File: src/rtl/pipe_control.sv
// pipe_control: control half of a five-stage pipeline. Decodes in D, carries
// the control bundle through D->E, E->M and M->W, resolves branches in E,
// detects load-use hazards and produces the forwarding selects.
module pipe_control #(
  parameter bit FULL_BRANCH    = 1'b1,
  parameter bit U_TYPE_EN      = 1'b1,
  parameter int REG_ADDR_WIDTH = 5
) (
  input  logic                      clk,
  input  logic                      rst,
  input  logic [31:0]               instr_d,
  input  logic                      zero_e,
  input  logic                      lt_e,
  input  logic                      ltu_e,
  output logic [2:0]                imm_src_d,
  output logic [3:0]                alu_control_e,
  output logic                      alu_src_e,
  output logic                      alu_a_pc_e,
  output logic [1:0]                pc_src_e,
  output logic                      mem_write_m,
  output logic [2:0]                addr_ctl_m,
  output logic                      reg_write_w,
  output logic [1:0]                result_src_w,
  output logic [REG_ADDR_WIDTH-1:0] rd_w,
  output logic [1:0]                forward_a_e,
  output logic [1:0]                forward_b_e,
  output logic                      stall_f,
  output logic                      stall_d,
  output logic                      flush_d,
  output logic                      flush_e,
  output logic                      illegal_w
);

  localparam logic [6:0] OP_R      = 7'b0110011;
  localparam logic [6:0] OP_I      = 7'b0010011;
  localparam logic [6:0] OP_LOAD   = 7'b0000011;
  localparam logic [6:0] OP_STORE  = 7'b0100011;
  localparam logic [6:0] OP_BRANCH = 7'b1100011;
  localparam logic [6:0] OP_JAL    = 7'b1101111;
  localparam logic [6:0] OP_JALR   = 7'b1100111;
  localparam logic [6:0] OP_LUI    = 7'b0110111;
  localparam logic [6:0] OP_AUIPC  = 7'b0010111;

  typedef struct packed {
    logic                      reg_write;
    logic [1:0]                result_src;
    logic                      mem_write;
    logic                      is_load;
    logic                      branch;
    logic                      jal;
    logic                      jalr;
    logic [3:0]                alu_control;
    logic                      alu_src;
    logic                      alu_a_pc;
    logic [2:0]                funct3;
    logic [REG_ADDR_WIDTH-1:0] rd;
    logic [REG_ADDR_WIDTH-1:0] rs1;
    logic [REG_ADDR_WIDTH-1:0] rs2;
    logic                      illegal;
  } ctl_t;

  // Shared ALU-op mapping for R and I-ALU; alt selects sub/sra.
  function automatic logic [3:0] alu_op(input logic [2:0] f3, input logic alt);
    case (f3)
      3'b000:  alu_op = alt ? 4'b0001 : 4'b0000;
      3'b001:  alu_op = 4'b0111;
      3'b010:  alu_op = 4'b0101;
      3'b011:  alu_op = 4'b0110;
      3'b100:  alu_op = 4'b0100;
      3'b101:  alu_op = alt ? 4'b1011 : 4'b1000;
      3'b110:  alu_op = 4'b0011;
      default: alu_op = 4'b0010;
    endcase
  endfunction

  // MEM result has priority over WB; x0 never forwards.
  function automatic logic [1:0] fwd_sel(input logic [REG_ADDR_WIDTH-1:0] rs,
                                         input logic rw_m, input logic [REG_ADDR_WIDTH-1:0] rdm,
                                         input logic rw_w, input logic [REG_ADDR_WIDTH-1:0] rdw);
    if (rw_m && rdm != '0 && rdm == rs)      fwd_sel = 2'b10;
    else if (rw_w && rdw != '0 && rdw == rs) fwd_sel = 2'b01;
    else                                     fwd_sel = 2'b00;
  endfunction

  logic [6:0]                opcode;
  logic [2:0]                funct3;
  logic [6:0]                funct7;
  logic [REG_ADDR_WIDTH-1:0] rs1_f, rs2_f;
  logic [2:0]                imm_src;
  logic                      legal, uses_rs1, uses_rs2;
  logic                      load_use, taken;
  ctl_t                      ctl_d, ctl_e;
  logic                      reg_write_m, illegal_m;
  logic [1:0]                result_src_m;
  logic [REG_ADDR_WIDTH-1:0] rd_m;

  assign opcode = instr_d[6:0];
  assign funct3 = instr_d[14:12];
  assign funct7 = instr_d[31:25];
  assign rs1_f  = REG_ADDR_WIDTH'(instr_d[19:15]);
  assign rs2_f  = REG_ADDR_WIDTH'(instr_d[24:20]);

  // D-stage decode; anything not recognised becomes a bubble tagged illegal.
  always_comb begin
    ctl_d    = '0;
    imm_src  = 3'b000;
    legal    = 1'b1;
    uses_rs1 = 1'b1;
    uses_rs2 = 1'b0;
    ctl_d.rd     = REG_ADDR_WIDTH'(instr_d[11:7]);
    ctl_d.funct3 = funct3;
    case (opcode)
      OP_R: begin
        uses_rs2 = 1'b1;
        ctl_d.reg_write   = 1'b1;
        ctl_d.alu_control = alu_op(funct3, funct7[5]);
        legal = (funct7 == 7'b0000000) ||
                (funct7 == 7'b0100000 && (funct3 == 3'b000 || funct3 == 3'b101));
      end
      OP_I: begin
        ctl_d.reg_write   = 1'b1;
        ctl_d.alu_src     = 1'b1;
        ctl_d.alu_control = alu_op(funct3, funct3 == 3'b101 && funct7[5]);
        if (funct3 == 3'b001)      legal = (funct7 == 7'b0000000);
        else if (funct3 == 3'b101) legal = (funct7 == 7'b0000000) || (funct7 == 7'b0100000);
      end
      OP_LOAD: begin
        ctl_d.reg_write  = 1'b1;
        ctl_d.result_src = 2'b01;
        ctl_d.is_load    = 1'b1;
        ctl_d.alu_src    = 1'b1;
        legal = funct3 inside {3'b000, 3'b001, 3'b010, 3'b100, 3'b101};
      end
      OP_STORE: begin
        uses_rs2 = 1'b1;
        imm_src  = 3'b001;
        ctl_d.mem_write = 1'b1;
        ctl_d.alu_src   = 1'b1;
        legal = funct3 inside {3'b000, 3'b001, 3'b010};
      end
      OP_BRANCH: begin
        uses_rs2 = 1'b1;
        imm_src  = 3'b010;
        ctl_d.branch      = 1'b1;
        ctl_d.alu_control = 4'b0001;
        legal = (funct3 inside {3'b000, 3'b001}) || (FULL_BRANCH && funct3[2]);
      end
      OP_JAL: begin
        uses_rs1 = 1'b0;
        imm_src  = 3'b011;
        ctl_d.reg_write  = 1'b1;
        ctl_d.result_src = 2'b10;
        ctl_d.jal        = 1'b1;
      end
      OP_JALR: begin
        ctl_d.reg_write  = 1'b1;
        ctl_d.result_src = 2'b10;
        ctl_d.jalr       = 1'b1;
        ctl_d.alu_src    = 1'b1;
        legal = (funct3 == 3'b000);
      end
      OP_LUI: begin
        uses_rs1 = 1'b0;
        imm_src  = 3'b100;
        ctl_d.reg_write  = 1'b1;
        ctl_d.result_src = 2'b11;
        legal = U_TYPE_EN;
      end
      OP_AUIPC: begin
        uses_rs1 = 1'b0;
        imm_src  = 3'b100;
        ctl_d.reg_write = 1'b1;
        ctl_d.alu_src   = 1'b1;
        ctl_d.alu_a_pc  = 1'b1;
        legal = U_TYPE_EN;
      end
      default: legal = 1'b0;
    endcase
    ctl_d.rs1 = uses_rs1 ? rs1_f : '0;
    ctl_d.rs2 = uses_rs2 ? rs2_f : '0;
    if (!legal) begin
      ctl_d         = '0;
      ctl_d.illegal = 1'b1;
      imm_src       = 3'b000;
    end
  end

  // Immediate select is forced low while reset is held so every output reads 0.
  assign imm_src_d = rst ? 3'b000 : imm_src;

  // E-stage branch/jump resolution and hazard response; flush beats stall.
  always_comb begin
    case (ctl_e.funct3)
      3'b000:  taken = zero_e;
      3'b001:  taken = !zero_e;
      3'b100:  taken = lt_e;
      3'b101:  taken = !lt_e;
      3'b110:  taken = ltu_e;
      3'b111:  taken = !ltu_e;
      default: taken = 1'b0;
    endcase
    if (ctl_e.jalr)                          pc_src_e = 2'b10;
    else if (ctl_e.jal || (ctl_e.branch && taken)) pc_src_e = 2'b01;
    else                                     pc_src_e = 2'b00;
    load_use = ctl_e.is_load && (ctl_e.rd != '0) &&
               ((ctl_e.rd == rs1_f) || (uses_rs2 && ctl_e.rd == rs2_f));
    flush_d  = (pc_src_e != 2'b00);
    flush_e  = flush_d || load_use;
    stall_f  = load_use && !flush_d;
    stall_d  = load_use && !flush_d;
  end

  assign forward_a_e   = fwd_sel(ctl_e.rs1, reg_write_m, rd_m, reg_write_w, rd_w);
  assign forward_b_e   = fwd_sel(ctl_e.rs2, reg_write_m, rd_m, reg_write_w, rd_w);
  assign alu_control_e = ctl_e.alu_control;
  assign alu_src_e     = ctl_e.alu_src;
  assign alu_a_pc_e    = ctl_e.alu_a_pc;

  // D->E register: a flush (branch or load-use) inserts a bubble.
  always_ff @(posedge clk or posedge rst) begin
    if (rst)          ctl_e <= '0;
    else if (flush_e) ctl_e <= '0;
    else              ctl_e <= ctl_d;
  end

  // E->M register advances every cycle.
  always_ff @(posedge clk or posedge rst) begin
    if (rst) begin
      reg_write_m  <= 1'b0;
      result_src_m <= 2'b00;
      mem_write_m  <= 1'b0;
      addr_ctl_m   <= 3'b000;
      rd_m         <= '0;
      illegal_m    <= 1'b0;
    end else begin
      reg_write_m  <= ctl_e.reg_write;
      result_src_m <= ctl_e.result_src;
      mem_write_m  <= ctl_e.mem_write;
      addr_ctl_m   <= (ctl_e.is_load || ctl_e.mem_write) ? ctl_e.funct3 : 3'b000;
      rd_m         <= ctl_e.rd;
      illegal_m    <= ctl_e.illegal;
    end
  end

  // M->W register advances every cycle.
  always_ff @(posedge clk or posedge rst) begin
    if (rst) begin
      reg_write_w  <= 1'b0;
      result_src_w <= 2'b00;
      rd_w         <= '0;
      illegal_w    <= 1'b0;
    end else begin
      reg_write_w  <= reg_write_m;
      result_src_w <= result_src_m;
      rd_w         <= rd_m;
      illegal_w    <= illegal_m;
    end
  end

endmodule

File: config.mk
export PLATFORM = ihp-sg13g2
export DESIGN_NAME = pipe_control
export DESIGN_NICKNAME = d
export VERILOG_FILES = /design/src/rtl/pipe_control.sv
export SDC_FILE = /design/constraint.sdc
export NUM_CORES = 1
export LEC_CHECK = 0
export BUFFER_PORTS_ARGS = -buffer_cell sg13g2_buf_1
export CAP_MARGIN = 20
export CORE_MARGIN = 20
export CORE_UTILIZATION = 54
export CTS_BUF_LIST = sg13g2_buf_16
export CTS_CLUSTER_SIZE = 8
export DETAILED_ROUTE_END_ITERATION = 8
export PLACE_DENSITY = 0.85
export REMOVE_ABC_BUFFERS = 1
export SLEW_MARGIN = 5
export SYNTH_ARGS = -nofsm -noshare
export SYNTH_HDL_FRONTEND = slang
export SYNTH_SLANG_ARGS = --single-unit
File: constraint.sdc
create_clock -name clk -period 1.9 [get_ports clk]
set_input_delay 0.285 -clock clk [delete_from_list [all_inputs] [get_ports clk]]
set_output_delay 0.285 -clock clk [all_outputs]
set_load 0.005 [all_outputs]
==> flow_metrics.py <==
metrics = {
    "timing": {
        "maxSlewViolCount": 0,
        "worst_hold_slack_ns": 0.1911,
        "fin_skew_ns": 0.006284,
        "rsz0062_at_grt": "false",
        "setup_viol": 0,
        "max_freq_ghz": 0.5549,
        "timing.final.crit_share_pct": 94.84,
        "drv_fanout": 0,
        "min_period_ns": 1.802,
        "worstMarginPinSlew_ns": 0.2404,
        "hold_violations": 0,
        "relSlewSlack_pct": 90.41,
        "fin_tns_setup_ns": 0,
        "worst_slack_ns": 0.09797,
    },
    "pwr": {
        "p_leak_nw": 210.8,
        "ir_drop_v": 0.002168,
        "power_density_mw_per_mm2": 462.0,
        "power_mw": 2.691,
    },
    "synthesis": {
        "synth-seq-cells": 55,
        "synth_compound_area_share_pct": 4.830,
        "synth_mux_area_share_pct": 0.3718,
        "ys_seq_area_share_pct": 55.21,
        "syn_area_per_cell_um2": 18.84,
        "synthXorXnorAreaFrac_pct": 10.11,
        "synth_comb_area_leader": "simple AND/OR/NAND/NOR gates",
        "synth_cells": 259,
        "synth_cell_types": 29,
        "ys_warn_count": 1,
        "synthSimpleGateAreaFrac_pct": 22.68,
        "netlist_area_mm2": 0.004881,
    },
    "drt": {
        "ant_nets": 0,
        "drt-initial-drc-count": 160,
        "firstDrtPassIters": 4,
        "routedWlPerCell_um": 26.08,
        "finalWirelength_um": 9283,
        "drc": 0,
        "vias_per_cell": 6.272,
        "num_vias": 2233,
    },
    "worst_hold_path": {
        "hold_depth": 0,
        "hold_path_class": "register to register",
        "min_to": "result_src_w[0]",
        "hp-start": "result_src_m[0]",
    },
    "critical_path": {
        "r2r_cells": 7,
        "path_class": "primary input to primary output",
        "cp-start-kind": "primary input",
        "cpMostUsedCell": "buf_1",
        "critical_path.endpoint_type": "primary output",
        "arrival_ns": 1.52,
        "cpPeakStageDelay_ns": 0.24,
        "crit_chain": "buf_1 -> nand3b_1 -> buf_1 -> nor3_1 -> a22oi_1 -> and4_1 -> nor3_1 -> buf_1",
        "critPathMaxFanout": 5,
        "regToRegStartpoint": "ctl_e[17]",
        "r2r_setup_slack_ns": 0.32,
        "crit_buf_inv": 3,
        "rr_endpoint": "ctl_e[5]",
        "cp_top_family": "simple AND/OR/NAND/NOR gates",
        "crit_slowest_cell": "nand3b_1",
        "cp.required_ns": 1.62,
    },
    "clock_network": {
        "postCtsSetupBuffers": 0,
        "cts_tree": "done",
        "clkTransAtPathRegs_ns": 0.02,
        "hold_buffers": 0,
        "clock-sinks": 55,
        "clockBufferDepth": 2,
        "cts_resized": 0,
        "cts_buffers": 9,
        "root_buffer": "buf_16",
        "cts_max_level": 3,
        "clk_latency_ns": 0.16,
    },
    "floorplanning": {
        "fp.dieW_um": 135.1,
        "taps": 0,
        "io_pins": 69,
        "fp-row-count": 24,
        "die_y_um": 135.1,
        "start_util_pct": 56.90,
        "core_mm2": 0.008578,
        "die_area_mm2": 0.01824,
    },
    "global_routing": {
        "track_usage_pct": 7.247,
        "grt_start_max_net_pins": 9,
        "grt_pass1_vias": 2226,
        "grt_pass1_wl_um": 14380,
        "antenna_found_initial": 0,
        "grt.overflow.total": 0,
    },
    "layout": {
        "seqCellArea_mm2": 0.002694,
        "final_cell_mix": "buf_1 (107), dfrbpq_1 (55), nor4_1 (34)",
        "layout-drive-gt1-share_pct": 4.213,
        "nets": 394,
        "postLayoutCoreUtil_pct": 67.89,
        "diodes": 0,
        "multi_input_area_mm2": 0.001854,
        "final_common_cell": "buf_1",
        "fillers": 383,
        "area_growth_pct": 19.33,
    },
    "run_status": {
        "status": "complete, no violations",
    },
    "run": {
        "maxCapViolCount": 0,
    },
    "place": {
        "detailedPlace.worstSlack_ns": 0.04935,
        "gp_congestion": 0.5379,
        "io_buffers": 68,
        "dp_hpwl_um": 7545,
    },
}
-- flip-flops by register name (all words and copies together), names as in the netlist --
| signal | count |
|---|---|
| alu_a_pc_e | 1 |
| alu_control_e | 4 |
| rd_w | 5 |
| reg_write_m | 1 |
| ctl_e | 27 |
| addr_ctl_m | 3 |
| rd_m | 5 |
| result_src_w | 2 |
| illegal_m | 1 |
| result_src_m | 2 |
| alu_src_e | 1 |
| reg_write_w | 1 |
| illegal_w | 1 |
| mem_write_m | 1 |
-- per-stage QoR --
step / std cells / area (um2)
floorplan: 238 / 4625
global placement: 346 / 5411
detailed placement: 346 / 5411
CTS: 356 / 5824
global route: 356 / 5824
finish: 356 / 5824
-- how the worst max path moves through the flow --
stage	slack, ns	cells after the start	start	to
finish	0.1	8	instr_d[3]	imm_src_d[1]
global route	0.04	8	instr_d[3]	imm_src_d[0]
CTS	0.14	8	instr_d[3]	imm_src_d[1]
detailed placement	0.05	9	instr_d[3]	ctl_e[5]
global placement	0.25	7	instr_d[3]	imm_src_d[0]
floorplan	0.04	5	instr_d[3]	stall_d
-- layout make-up --
class                      instances  area share, %
sequential                        55          46.26
multi-input combinational        169          31.84
timing repair buffer             108          13.49
clock buffer                       9          7.009
inverter                          14          1.308
clock inverter                     1        0.09346
-- cells in the mapped netlist --
master    instances  area [um2]
dfrbpq_1         55        2694
nor4_1           34       370.1
xor2_1           23       333.8
nand2_1          18       130.6
nor3_1           16       145.2
inv_1            14       76.20
buf_1            13       94.35
xnor2_1          11       159.7
nand3_1           8       72.58
o21ai_1           8       72.58
a21oi_1           7       63.50
or4_1             6       87.09
buf_8             5       117.9
nor2_1            5       36.29
nor2b_1           5       45.36
a22oi_1           4       43.39
and2_1            4       36.29
buf_4             3       43.55
nand2b_1          3       27.22
nand4_1           3       32.66
or2_1             3       27.22
a21oi_2           2       29.03
nand3b_1          2       25.40
nor4_2            2       43.55
a21o_1            1       12.70
a221oi_1          1       14.52
and4_1            1       14.52
mux2_1            1       18.14
nor2b_2           1       12.70
-- metal layers --
| layer | wire length (um) | track usage [%] | up-vias |
|---|---|---|---|
| Metal1 | - | - | 1147 |
| Metal2 | 5222 | 20.72 | 1004 |
| Metal3 | 3653 | 9.589 | 80 |
| Metal4 | 393 | 0.1312 | 2 |
| Metal5 | 13 | 0 | - |
-- cells by family (layout without fill, tap and decap cells) --
group / after synthesis / after routing
XOR/XNOR: 34 / 34
buffers and inverters: 35 / 132
flip-flops: 55 / 55
AND/OR/NAND/NOR: 111 / 111
AO/OA/AOI/OAI: 23 / 23
multiplexers: 1 / 1
-- report_power, final --
part	total (mW)	internal (mW)	switching, mW
combinational	0.111	0.0445	0.0663
sequential	1.58	1.58	0.00635
clock	0.997	0.689	0.308
total	2.69	2.31	0.380
Power figures use the tool's default switching activity.
